$ cat src/rtl/apbdma_apb_wr_backend.sv
// Write-side backend of the APB DMA: turns each midend write beat into one APB4 write
// transfer at an incrementing destination address, for a programmed number of beats.
module apbdma_apb_wr_backend #(
    parameter int AddrWidth = 32,
    parameter int DataWidth = 32,
    parameter int StrbWidth = DataWidth / 8,
    parameter int LenWidth  = 16
) (
    input  logic                 pclk,
    input  logic                 preset,
    input  logic                 start_i,
    input  logic [AddrWidth-1:0] dst_addr_i,
    input  logic [LenWidth-1:0]  len_i,
    output logic                 busy_o,
    output logic                 done_o,
    output logic                 err_o,
    input  logic [DataWidth-1:0] w_data_i,
    input  logic [StrbWidth-1:0] w_strb_i,
    input  logic                 w_valid_i,
    output logic                 w_ready_o,
    output logic [AddrWidth-1:0] paddr_o,
    output logic                 psel_o,
    output logic                 penable_o,
    output logic                 pwrite_o,
    output logic [DataWidth-1:0] pwdata_o,
    output logic [StrbWidth-1:0] pstrb_o,
    output logic [2:0]           pprot_o,
    input  logic                 pready_i,
    input  logic                 pslverr_i
);

    typedef enum logic [2:0] {
        S_IDLE,
        S_WAIT_BEAT,
        S_SETUP,
        S_ACCESS,
        S_FINISH
    } state_t;

    state_t               r_state;
    state_t               w_state_next;
    logic [AddrWidth-1:0] r_addr;
    logic [AddrWidth-1:0] r_paddr;
    logic [LenWidth-1:0]  r_count;
    logic [DataWidth-1:0] r_data;
    logic [StrbWidth-1:0] r_strb;
    logic                 r_err;

    always_ff @(posedge pclk or posedge preset) begin
        if (preset) begin
            r_state <= S_IDLE;
        end else begin
            r_state <= w_state_next;
        end
    end

    always_comb begin
        w_state_next = r_state;
        busy_o       = 1'b1;
        done_o       = 1'b0;
        w_ready_o    = 1'b0;
        psel_o       = 1'b0;
        penable_o    = 1'b0;
        case (r_state)
            S_IDLE: begin
                busy_o = 1'b0;
                if (start_i) begin
                    w_state_next = (len_i == '0) ? S_FINISH : S_WAIT_BEAT;
                end
            end
            S_WAIT_BEAT: begin
                w_ready_o = 1'b1;
                if (w_valid_i) begin
                    w_state_next = S_SETUP;
                end
            end
            S_SETUP: begin
                psel_o       = 1'b1;
                w_state_next = S_ACCESS;
            end
            S_ACCESS: begin
                psel_o    = 1'b1;
                penable_o = 1'b1;
                if (pready_i) begin
                    if (pslverr_i || (r_count == LenWidth'(1))) begin
                        w_state_next = S_FINISH;
                    end else begin
                        w_state_next = S_WAIT_BEAT;
                    end
                end
            end
            S_FINISH: begin
                done_o       = 1'b1;
                w_state_next = S_IDLE;
            end
            default: begin
                w_state_next = S_IDLE;
            end
        endcase
    end

    // The APB-facing address/data/strobe registers load only on a beat capture, so
    // they hold their last transfer's values while the bus is idle.
    always_ff @(posedge pclk or posedge preset) begin
        if (preset) begin
            r_addr  <= '0;
            r_paddr <= '0;
            r_count <= '0;
            r_data  <= '0;
            r_strb  <= '0;
            r_err   <= 1'b0;
        end else begin
            case (r_state)
                S_IDLE: begin
                    if (start_i) begin
                        r_addr  <= dst_addr_i;
                        r_count <= len_i;
                        r_err   <= 1'b0;
                    end
                end
                S_WAIT_BEAT: begin
                    if (w_valid_i) begin
                        r_data  <= w_data_i;
                        r_strb  <= w_strb_i;
                        r_paddr <= r_addr;
                    end
                end
                S_ACCESS: begin
                    if (pready_i) begin
                        if (pslverr_i) begin
                            r_err <= 1'b1;
                        end else begin
                            r_addr  <= r_addr + AddrWidth'(StrbWidth);
                            r_count <= r_count - LenWidth'(1);
                        end
                    end
                end
                default: begin
                end
            endcase
        end
    end

    assign err_o    = r_err;
    assign paddr_o  = r_paddr;
    assign pwdata_o = r_data;
    assign pstrb_o  = r_strb;
    assign pwrite_o = psel_o;
    assign pprot_o  = 3'b000;

endmodule

$ cat config.mk
export PLATFORM = ihp-sg13g2
export DESIGN_NAME = apbdma_apb_wr_backend
export DESIGN_NICKNAME = d
export VERILOG_FILES = /design/src/rtl/apbdma_apb_wr_backend.sv
export SDC_FILE = /design/constraint.sdc
export NUM_CORES = 1
export LEC_CHECK = 0
export ABC_AREA = 1
export BUFFER_PORTS_ARGS = -buffer_cell sg13g2_buf_2
export CORE_MARGIN = 20
export CORE_UTILIZATION = 36
export CTS_CLUSTER_SIZE = 4
export DETAILED_ROUTE_END_ITERATION = 8
export MAX_ROUTING_LAYER = Metal4
export PLACE_DENSITY = 0.69
export RECOVER_POWER = 50
export SLEW_MARGIN = 20
export SYNTH_ARGS = -nofsm -noshare
export SYNTH_HDL_FRONTEND = slang
export SYNTH_SLANG_ARGS = --single-unit
$ cat constraint.sdc
create_clock -name pclk -period 2.3 [get_ports pclk]
set_input_delay 0.23 -clock pclk [delete_from_list [all_inputs] [get_ports pclk]]
set_output_delay 0.23 -clock pclk [all_outputs]
set_load 0.005 [all_outputs]
==> metrics.md, run 1 <==
| Metric | Value |
|---|---|
| Cell Area, Placed | `between 0.01 and 0.015 mm2` |
| DRC | `0` |
| Yosys cell types | `24` |
| Placed instance count | `789` |
| Vias after detailed routing | `between 4k and 5k` |
| Global-route wire length before repair | `34.4 mm` |
| Max IR drop VDD | `about 15 mV` |
| Number of antenna diodes | `0` |
| Number of synthesized register bits | `120` |
| Latest clock arrival within the worst-skew pair | `roughly 0.38 ns` |
| CTS tree | `done` |
| Worst Path Required | `between 2 and 3 ns` |
| Initial antenna violation count | `0` |
| # IOs | `around 170` |
| Final setup viols | `0` |
| CTS Buffer Depth | `3` |
| Worst slew pin tran | `between 0.2 and 0.3 ns` |
| Routed Antenna Nets | `0` |
| Gp weighted congestion | `~0.65` |
| H-tree levels | `5` |
| Share of cells above drive strength 1 | `0.228` |
| Max_slew headroom | `0.899` |
| DRC violation total after the first TritonRoute iteration | `around 210` |
| Delay-heaviest family, CP | `simple AND/OR/NAND/NOR gates` |
| Origin of the worst setup path | `r_addr[3]$_DFFE_PP0P_` |
| RSZ-0062 raised after global routing | `true` |
| Vias in the first global route | `5,061` |
| Final Util | `0.498` |
| Mapped Cells | `between 500 and 600` |
| Finished Cell Area | `approximately 0.014 mm2` |
| IO Port Bufs | `approximately 160` |
| Avg Inst Size Synth | `approximately 17 um2` |
| CP arrival | `~2.4 ns` |
| Tot Pwr | `~10 mW` |
| Crit-path most repeated cell | `nor3_2` |
| Initial cell density of the core | `0.373` |
| R2r setup slk | `about 0.14 ns` |
| PwrDens | `around 760 mW/mm2` |
| Leakage | `between 900 and 1000 nW` |
| Final nets | `943` |
| HPWL Detailed | `approximately 18 mm` |
| Max-fanout violation count | `1` |
| DR vias/cell | `~5.7` |
| Largest net degree at the start of global routing | `17` |
| Reg clk slew, reported paths | `approximately 0.020 ns` |
| Seq/Total Area, Yosys | `0.579` |
| Total of max-cap violations | `0` |
| Area of the die | `0.0432 mm2` |
| Die H | `~210 um` |
| Final hold violation count | `0` |
| Area delta synth->final | `33.6%` |
| Wire per inst | `26.9 um` |
| Slowest stage delay, CP | `around 0.19 ns` |
| Filler cells | `1,566` |
| Final Max Tran Viols | `0` |
| CP Launch Type | `flop` |
| Critical path endpoint | `r_addr[28]$_DFFE_PP0P_` |
| HP Class | `in -> reg` |
| Reg-to-Reg End | `r_addr[28]$_DFFE_PP0P_` |
| WP depth | `17` |
| Worst path cell trace | `nand3_1 > nor3_2 > nand4_1 > nor3_2 > nand4_1 > buf_2 > nor3_2 > nand4_1 > nor3_2 > nand4_1 > buf_2 > nor3_2 > buf_8 > nand2_2 > xnor2_1 > nor2_1 > o21ai_1` |
| Achievable Freq | `around 0.46 GHz` |
| Final WL | `around 23 mm` |
| Num Clock Sinks | `between 100 and 150` |
| Period utilization | `0.941` |
| TritonRoute pass-1 iters | `4` |
| Final Skew | `~0.021 ns` |
| Violated checks | `fanout limit` |
| CTS root buf | `buf_8` |
| FF-to-FF path depth | `17` |
| Synthesized area | `0.0101 mm2` |
| Critical-path maximum fanout | `6` |
| WP buf/inv | `3` |
| Die Wd | `~210 um` |
| N_taps | `0` |
| Non-filler cells, final | `around 860` |
| Grt total ovfl | `0` |
| CP Capture Type | `flop` |
| Total CTS buffers | `49` |
| Outcome | `finished with violations` |
| Fin crit period | `roughly 2.2 ns` |
| Crit Path Class | `reg -> reg` |
| GRT Util Overall | `0.0983` |
| Row count | `43` |
| Synth warnings | `1` |
| FF-to-FF Start | `r_addr[3]$_DFFE_PP0P_` |
| Top FF cell, synth | `dfrbpq_1` |
| Slowest CP cell | `dfrbpq_2` |
| Core ar. | `0.0272 mm2` |
[where the power goes]
group,total (mW),switching (mW),internal [mW]
Clock,2.89,0.823,2.07
Sequential,4.61,0.331,4.28
Combinational,2.75,1.58,1.17
[worst min path at each step]
stage                            startpoint                       to  slack (ns)  cells past startpoint
finish                        dst_addr_i[1]    r_addr[1]$_DFFE_PP0P_        0.05                      3
global route                    w_data_i[4]  pwdata_o[4]$_DFFE_PP0P_      0.0003                      2
floorplan            r_count[2]$_DFFE_PP0P_   r_count[2]$_DFFE_PP0P_        0.26                      2
global placement    paddr_o[10]$_DFFE_PP0P_  paddr_o[10]$_DFFE_PP0P_        0.28                      2
detailed placement  paddr_o[23]$_DFFE_PP0P_  paddr_o[23]$_DFFE_PP0P_        0.28                      2
CTS                          dst_addr_i[12]   r_addr[12]$_DFFE_PP0P_        0.02                      3
[final cells by class]
cell class                 instances  area, um2  area share
inverter                          72        394      0.0290
clock buffer                      49       1500       0.111
timing repair buffer             248       2080       0.153
multi-input combinational        359       3640       0.268
tie                                3       21.8     0.00161
sequential                       120       5880       0.434
clock inverter                     8       43.5     0.00321
[layer usage]
metal / global-route usage / wire length (um) / vias to the layer above / share of wire
Metal1: - / - / 2610 / -
Metal3: 0.121 / 11100 / 52 / 0.48
Metal2: 0.168 / 11600 / 2224 / 0.50
Metal5: - / 0 / - / 0
Metal4: 0 / 366 / 0 / 0.016
[kinds of logic (layout without fill, tap and decap cells)]
logic type | count (synthesis) | count (layout) | share of synthesized area
mux | 38 | 38 | 0.0679
other cells | 1 | 3 | 0.000715
buf+inv | 105 | 377 | 0.0629
flops | 120 | 120 | 0.579
simple gates | 143 | 143 | 0.118
xor+xnor | 9 | 9 | 0.0129
compound gates | 169 | 169 | 0.158
[worst register-to-register path: cells and delay by family, from the launching register on]
kind	cells	stage delay, ns
XOR/XNOR	1	0.10
AND/OR/NAND/NOR	12	1.36
flip-flops	1	0.19
AO/OA/AOI/OAI	1	0.06
buffers and inverters	3	0.33
[timing repair]
item / CTS / global route
hold endpoints to repair: 0 / 2
setup buffers: 6 / 5
endpoints found under the setup margin: 6 / 13
pin swaps: 8 / 12
resized for setup: 0 / 6
hold buffers: 0 / 2
[flip-flops by register name (all words and copies together) (netlist names)]
signal / count
pstrb_o: 4
paddr_o: 32
pwdata_o: 32
r_state: 3
err_o: 1
r_addr: 32
r_count: 16
[layout by cell type (no fill, tap or decap), types with 9 or more instances in the layout]
cell type and n:
mux2_1 38, buf_2 134, inv_1 79, dfrbpq_1 118, buf_8 34, nor2_1 26, xnor2_1 9, nand3_1 10
a21o_1 11, nand2_1 67, a22oi_1 16, buf_1 111, o21ai_1 107, buf_16 16, a21oi_1 33
[synth_stat cells, types with 5 or more instances]
master    count  area share
o21ai_1     107       0.096
nor3_2        5      0.0080
nor4_1        8      0.0086
nand4_1       8      0.0086
a21oi_1      34       0.030
dfrbpq_1    120        0.58
nand2b_1      8      0.0072
inv_1        72       0.039
nand2_1      69       0.049
buf_1        32       0.023
xnor2_1       9       0.013
nor2_1       26       0.019
a22oi_1      16       0.017
mux2_1       38       0.068
nand3_1      10      0.0089
a21o_1       11       0.014
[through the flow]
stage,TNS (ns),hold WS [ns],setup WS (ns)
floorplan,0,0.264,0.0162
global placement,-0.00608,0.277,-0.00319
detailed placement,-0.291,0.281,-0.0923
CTS,0,0.0170,0.0133
global route,-0.560,0.000318,-0.136
finish,0,0.0480,0.135
(Power assumes the default switching activity.)
==> run 2, diff against run 1 <==
--- a/config.mk
+++ b/config.mk
@@ -12,7 +12,7 @@
 export CTS_CLUSTER_SIZE = 4
 export DETAILED_ROUTE_END_ITERATION = 8
 export MAX_ROUTING_LAYER = Metal4
-export PLACE_DENSITY = 0.69
+export PLACE_DENSITY = 0.67
 export RECOVER_POWER = 50
 export SLEW_MARGIN = 20
 export SYNTH_ARGS = -nofsm -noshare
==> constraint.sdc (replaced) <==
create_clock -name pclk -period 2.1 [get_ports pclk]
set_input_delay 0.21 -clock pclk [delete_from_list [all_inputs] [get_ports pclk]]
set_output_delay 0.21 -clock pclk [all_outputs]
set_load 0.005 [all_outputs]
==> run 2 against run 1 <==
The run still ends with fanout limit unresolved. Routed wire length shrank 0.14%. Via count shrank 0.51%. Highest routed layer unchanged. Sequential power grew 9.5%. Count of clock-buffer cells in the layout is the same.
==> metrics.md, run 2 (same netlist as run 1, synthesis figures left out) <==
| Metric | Value |
|---|---|
| Outcome | `finished with violations` |
| Violated checks | `fanout limit` |
| Critical-path maximum fanout | `6 (unchanged)` |
| Core ar. | `0.0272 mm2 (unchanged)` |
| Routed Antenna Nets | `0 (unchanged)` |
| Latest clock arrival within the worst-skew pair | `0.37 ns (about the same)` |
| Area of the die | `0.0432 mm2 (unchanged)` |
| FF-to-FF Start | `r_addr[3]$_DFFE_PP0P_` |
| N_taps | `0 (unchanged)` |
| Row count | `43 (unchanged)` |
| Final hold violation count | `0 (unchanged)` |
| Total CTS buffers | `49 (unchanged)` |
| Most frequent cells in the layout | `buf_2 (136), dfrbpq_1 (118), o21ai_1 (107), buf_1 (107), inv_1 (80)` |
| Grt total ovfl | `0 (unchanged)` |
| RSZ-0062 raised after global routing | `true` |
| Final Skew | `0.00555 ns (-0.0152 ns)` |
| Non-filler cells, final | `858 (-0.12%)` |
| CP arrival | `2.33 ns (-0.08 ns)` |
| CTS Buffer Depth | `3 (unchanged)` |
| GRT Util Overall | `0.0981 (-0.000221)` |
| Reg clk slew, reported paths | `0.02 ns (about the same)` |
| FF-to-FF path depth | `16 (-1)` |
| Reg-to-Reg End | `r_addr[28]$_DFFE_PP0P_` |
| Largest net degree at the start of global routing | `17 (unchanged)` |
| Commonest non-fill, non-tap cell in the layout | `buf_2` |
| Wire per inst | `26.9 um (about the same)` |
| Initial cell density of the core | `0.373 (unchanged)` |
| DRC | `0 (unchanged)` |
| HP Class | `in -> reg` |
| Max_slew headroom | `0.829 (-0.0697)` |
| Crit Path Class | `reg -> reg` |
| Global-route wire length before repair | `34.4 mm (-0.17%)` |
| Period utilization | `0.993 (+0.0523)` |
| Final nets | `942 (-0.11%)` |
| Metal3 WL | `10.7 mm (-3.8%)` |
| Critical path endpoint | `r_addr[28]$_DFFE_PP0P_` |
| TritonRoute pass-1 iters | `4 (unchanged)` |
| Share of cells above drive strength 1 | `0.231 (+0.00260)` |
| Gp weighted congestion | `0.644 (-0.20%)` |
| Die Wd | `208 um (unchanged)` |
| IO Port Bufs | `164 (unchanged)` |
| Placed instance count | `791 (+0.25%)` |
| R2r setup slk | `0.01 ns (-0.12 ns)` |
| HPWL Detailed | `17.5 mm (-2.3%)` |
| Origin of the worst setup path | `r_addr[3]$_DFFE_PP0P_` |
| DR vias/cell | `5.67 (-0.40%)` |
| CP Capture Type | `flop` |
| Leakage | `952 nW (+0.14%)` |
| Fin Hold WS | `0.0286 ns (-0.0195 ns)` |
| PwrDens | `827 mW/mm2 (+9.4%)` |
| Fin crit period | `2.09 ns (-0.0784 ns)` |
| H-tree levels | `5 (unchanged)` |
| Final WL | `23.1 mm (-0.14%)` |
| # IOs | `168 (unchanged)` |
| Vias after detailed routing | `4,861 (-0.51%)` |
| Final Max Tran Viols | `0 (unchanged)` |
| CP Launch Type | `flop` |
| CTS root buf | `buf_8` |
| Final setup viols | `0 (unchanged)` |
| DRC violation total after the first TritonRoute iteration | `204 (-3.3%)` |
| Initial antenna violation count | `0 (unchanged)` |
| Routed Metal4 length | `392 um (+7.1%)` |
| Max IR drop VDD | `10.3 mV (-32%)` |
| Vias in the first global route | `5,064 (+0.059%)` |
| Achievable Freq | `0.479 GHz (+3.8%)` |
| CTS tree | `done` |
| Worst Path Required | `2.34 ns (-0.20 ns)` |
| Top sig layer | `Metal4` |
| Worst slew pin tran | `0.428 ns (+0.175 ns)` |
| Die H | `208 um (unchanged)` |
| Max-fanout violation count | `1 (unchanged)` |
| Num Clock Sinks | `120 (unchanged)` |
| Area delta synth->final | `33.6% (unchanged)` |
| Number of antenna diodes | `0 (unchanged)` |
| Metal2 Wirelength | `12.0 mm (+3.2%)` |
| Total of max-cap violations | `0 (unchanged)` |
| Setup TNS | `0 ns (unchanged)` |
-- run 2: timing repair --
action	in CTS	in global routing
hold endpoints to repair	1	1
resized for setup	0	6
endpoints found under the setup margin	6	13
pin swaps	0	0
setup buffers	8	4
hold buffers	1	1
-- run 2: metrics by stage --
step	area [um2]	util	total power, mW	worst slack, ns
global placement	12000	0.439	8.08	-0.0489
global route	13600	0.498	11.9	-0.249
finish	13600	0.498	11.2	0.0137
floorplan	10200	-	6.87	-0.184
detailed placement	12000	0.439	8.12	-0.0978
CTS	13600	0.499	11.3	-0.00671
-- run 2: worst min-delay path by stage --
| stage | startpoint | end | slack [ns] | cells past startpoint |
|---|---|---|---|---|
| finish | dst_addr_i[2] | r_addr[2]$_DFFE_PP0P_ | 0.03 | 3 |
| detailed placement | r_count[2]$_DFFE_PP0P_ | r_count[2]$_DFFE_PP0P_ | 0.28 | 2 |
| floorplan | r_count[2]$_DFFE_PP0P_ | r_count[2]$_DFFE_PP0P_ | 0.26 | 2 |
| CTS | dst_addr_i[1] | r_addr[1]$_DFFE_PP0P_ | 0.002 | 3 |
| global route | w_data_i[5] | pwdata_o[5]$_DFFE_PP0P_ | 0.008 | 2 |
| global placement | r_count[2]$_DFFE_PP0P_ | r_count[2]$_DFFE_PP0P_ | 0.28 | 2 |
-- run 2: worst max-delay path, cell delays in order, from the launching register on --
cell	delay [ns]
dfrbpq_2	0.18
nand3_1	0.11
nor3_2	0.10
nand4_1	0.18
nor3_2	0.12
nand4_1	0.17
nor3_2	0.11
nand4_1	0.17
nor3_2	0.12
nand4_1	0.11
buf_2	0.11
nor3_2	0.10
buf_8	0.11
nand2_2	0.05
xnor2_1	0.09
nor2_1	0.06
o21ai_1	0.06
-- run 2: cell type report --
cell class	instances	area, um2
Clock buffer	49	1500
Clock inverter	8	43.5
Fill cell	1570	13700
Inverter	72	392
Multi-Input combinational cell	359	3630
Sequential cell	120	5880
Tie cell	3	21.8
Timing Repair Buffer	247	2080
-- run 2: power by group --
| part | total [mW] | switching (mW) | internal (mW) |
|---|---|---|---|
| Sequential | 5.05 | 0.362 | 4.69 |
| Combinational | 3.01 | 1.73 | 1.28 |
| Clock | 3.15 | 0.889 | 2.26 |
| Total | 11.2 | 2.98 | 8.24 |
-- run 2: per-layer routing --
layer   vias up  global-route usage
Metal3       79               0.117
Metal5        -                   -
Metal1     2611                   -
Metal2     2171               0.171
Metal4        0                   0
==> run 3, diff against run 2 <==
--- a/config.mk
+++ b/config.mk
@@ -6,13 +6,13 @@
 export NUM_CORES = 1
 export LEC_CHECK = 0
 export ABC_AREA = 1
-export BUFFER_PORTS_ARGS = -buffer_cell sg13g2_buf_2
 export CORE_MARGIN = 20
 export CORE_UTILIZATION = 36
 export CTS_CLUSTER_SIZE = 4
 export DETAILED_ROUTE_END_ITERATION = 8
+export DONT_BUFFER_PORTS = 1
 export MAX_ROUTING_LAYER = Metal4
-export PLACE_DENSITY = 0.67
+export PLACE_DENSITY = 0.6
 export RECOVER_POWER = 50
 export SLEW_MARGIN = 20
 export SYNTH_ARGS = -nofsm -noshare
==> run 3 against run 2 <==
The run ends with fanout limit, setup timing unresolved. Sequential share of layout area grew 0.89 points. Die area is the same. Design area shrank 2.0%. Maximum frequency shrank 12%. Critical path depth grew 2. Power shrank 1.3%. Count of clock-buffer cells in the layout is the same. Worst setup slack lost 0.29 ns. Core utilization shrank 1.0 points. Routed wire length grew 7.4%. Hold slack lost 0.019 ns. Combinational power shrank 11%. Highest routed layer unchanged.
==> metrics.md, run 3 (same netlist as run 1, synthesis figures left out) <==
| Metric | Value |
|---|---|
| CTS Buffer Depth | `3 (unchanged)` |
| Latest clock arrival within the worst-skew pair | `0.38 ns (about the same)` |
| HPWL Detailed | `17.5 mm (about the same)` |
| Routed Antenna Nets | `0 (unchanged)` |
| Core ar. | `0.0272 mm2 (unchanged)` |
| Placed instance count | `625 (-21%)` |
| Vias in the first global route | `4,992 (-1.4%)` |
| Most frequent cells in the layout | `dfrbpq_1 (118), o21ai_1 (107), buf_1 (95)` |
| CP arrival | `2.61 ns (+0.28 ns)` |
| Number of antenna diodes | `0 (unchanged)` |
| Violated checks | `fanout limit, setup timing` |
| Filler cells | `1,504 (-4.2%)` |
| Die Wd | `208 um (unchanged)` |
| HP Class | `in -> reg` |
| Row count | `43 (unchanged)` |
| DR vias/cell | `6.14 (+8.3%)` |
| DRC violation total after the first TritonRoute iteration | `302 (+48%)` |
| Final Max Tran Viols | `0 (unchanged)` |
| Reg clk slew, reported paths | `0.02 ns (about the same)` |
| Final setup viols | `8 (+8)` |
| TritonRoute pass-1 iters | `4 (unchanged)` |
| Final Skew | `0.0217 ns (+0.0161 ns)` |
| H-tree levels | `5 (unchanged)` |
| GRT Util Overall | `0.104 (+0.00569)` |
| Commonest non-fill, non-tap cell in the layout | `dfrbpq_1` |
| Metal3 WL | `11.4 mm (+6.4%)` |
| N_taps | `0 (unchanged)` |
| Worst slew pin tran | `0.296 ns (-0.132 ns)` |
| Outcome | `finished with violations` |
| Largest net degree at the start of global routing | `17 (unchanged)` |
| RSZ-0062 raised after global routing | `true` |
| FF-to-FF path depth | `18 (+2)` |
| Reg-to-Reg End | `r_addr[29]$_DFFE_PP0P_` |
| Final nets | `858 (-8.9%)` |
| Routed Metal4 length | `557 um (+42%)` |
| CTS root buf | `buf_8` |
| Fin crit period | `2.37 ns (+0.288 ns)` |
| CP Capture Type | `flop` |
| Final Util | `0.488 (-0.0100)` |
| Period utilization | `1.13 (+0.137)` |
| Share of cells above drive strength 1 | `0.0969 (-0.134)` |
| Setup TNS | `-1.63 ns (-1.63 ns)` |
| Critical path endpoint | `r_addr[29]$_DFFE_PP0P_` |
| FF-to-FF Start | `r_addr[4]$_DFFE_PP0P_` |
| DP Worst Slack | `-0.214 ns (-0.116 ns)` |
| # IOs | `168 (unchanged)` |
| Initial cell density of the core | `0.373 (unchanged)` |
| Non-filler cells, final | `774 (-9.8%)` |
| Critical-path maximum fanout | `2 (-4)` |
| Grt total ovfl | `0 (unchanged)` |
| R2r setup slk | `-0.27 ns (-0.29 ns)` |
| Origin of the worst setup path | `r_addr[4]$_DFFE_PP0P_` |
| Gp weighted congestion | `0.659 (+2.2%)` |
| Initial antenna violation count | `0 (unchanged)` |
| Total of max-cap violations | `0 (unchanged)` |
| Max-fanout violation count | `1 (unchanged)` |
| PwrDens | `833 mW/mm2 (+0.69%)` |
| IO Port Bufs | `0 (-100%)` |
| Setup WS post-layout | `-0.275 ns (-0.288 ns)` |
| Achievable Freq | `0.421 GHz (-12%)` |
| Die H | `208 um (unchanged)` |
| CP Launch Type | `flop` |
| Area delta synth->final | `30.9%` |
| Max IR drop VDD | `16.8 mV (+64%)` |
| Num Clock Sinks | `120 (unchanged)` |
| Vias after detailed routing | `4,750 (-2.3%)` |
| CTS tree | `done` |
| Final hold violation count | `0 (unchanged)` |
| Global-route wire length before repair | `36.0 mm (+4.8%)` |
| Leakage | `984 nW (+3.4%)` |
| Final WL | `24.8 mm (+7.4%)` |
| Worst Path Required | `2.33 ns (about the same)` |
| DRC | `0 (unchanged)` |
| Area of the die | `0.0432 mm2 (unchanged)` |
| Crit Path Class | `reg -> reg` |
| Max_slew headroom | `0.882 (+0.0527)` |
| Wire per inst | `32.0 um (+19%)` |
| Total CTS buffers | `49 (unchanged)` |
| Metal2 Wirelength | `12.8 mm (+7.3%)` |
-- run 3: how the worst min path moves through the flow --
| stage | start | end | depth (start not counted) |
|---|---|---|---|
| 5_1_grt | dst_addr_i[13] | r_addr[13]$_DFFE_PP0P_ | 2 |
| 6_report | len_i[0] | r_count[0]$_DFFE_PP0P_ | 2 |
| 3_5_place_dp | r_count[2]$_DFFE_PP0P_ | r_count[2]$_DFFE_PP0P_ | 2 |
| 4_1_cts | start_i | r_state[0]$_DFFE_PP0P_ | 2 |
| 3_3_place_gp | r_count[2]$_DFFE_PP0P_ | r_count[2]$_DFFE_PP0P_ | 2 |
| 2_1_floorplan | r_count[2]$_DFFE_PP0P_ | r_count[2]$_DFFE_PP0P_ | 2 |
-- run 3: area by class of cell --
class | count | area (um2) | share of cell area
Clock buffer | 49 | 1500 | 0.113
Clock inverter | 8 | 43.5 | 0.00328
Inverter | 72 | 394 | 0.0296
Multi-Input combinational cell | 359 | 3650 | 0.275
Sequential cell | 120 | 5880 | 0.443
Tie cell | 3 | 21.8 | 0.00164
Timing Repair Buffer | 163 | 1790 | 0.135
-- run 3: per-stage QoR --
step           hold WS, ns  total power [mW]  cell area (um2)
2_1_floorplan        0.264              6.87            10200
5_1_grt            0.00207              11.7            13300
6_report           0.00982              11.1            13300
3_3_place_gp         0.275              7.58            10400
3_5_place_dp         0.285              7.66            10400
4_1_cts           0.000629              10.9            13000
-- run 3: layer usage --
| metal | share of wire | GRT usage |
|---|---|---|
| Metal4 | 0.022 | 0.000935 |
| Metal2 | 0.52 | 0.182 |
| Metal5 | 0 | - |
| Metal3 | 0.46 | 0.123 |
-- run 3: worst max-delay path: stages (launching register included) --
cell and delay, ns:
dfrbpq_1 0.20, nand3_1 0.14, nor3_2 0.13, nand4_1 0.17
nor3_2 0.12, nand4_1 0.12, buf_2 0.11, nor3_2 0.09
nand4_1 0.21, nor3_2 0.14, nand4_1 0.11, buf_2 0.12
buf_1 0.08, buf_8 0.08, nor2_2 0.05, nand2_1 0.08
o21ai_1 0.10, nand3_1 0.09, a21oi_1 0.08
-- run 3: timing repair --
| item | in CTS | in global routing |
|---|---|---|
| setup buffers | 9 | 32 |
| hold buffers | 57 | 1 |
| pin swaps | 7 | 11 |
| endpoints found under the hold margin | 57 | 1 |
| resized for setup | 5 | 14 |
| setup endpoints to repair | 8 | 32 |
| cloned | 0 | 0 |
-- run 3: report_power, final --
| group | total (mW) | switching (mW) | internal (mW) |
|---|---|---|---|
| Combinational | 2.67 | 1.57 | 1.10 |
| Sequential | 5.24 | 0.541 | 4.70 |
| Clock | 3.17 | 0.901 | 2.27 |
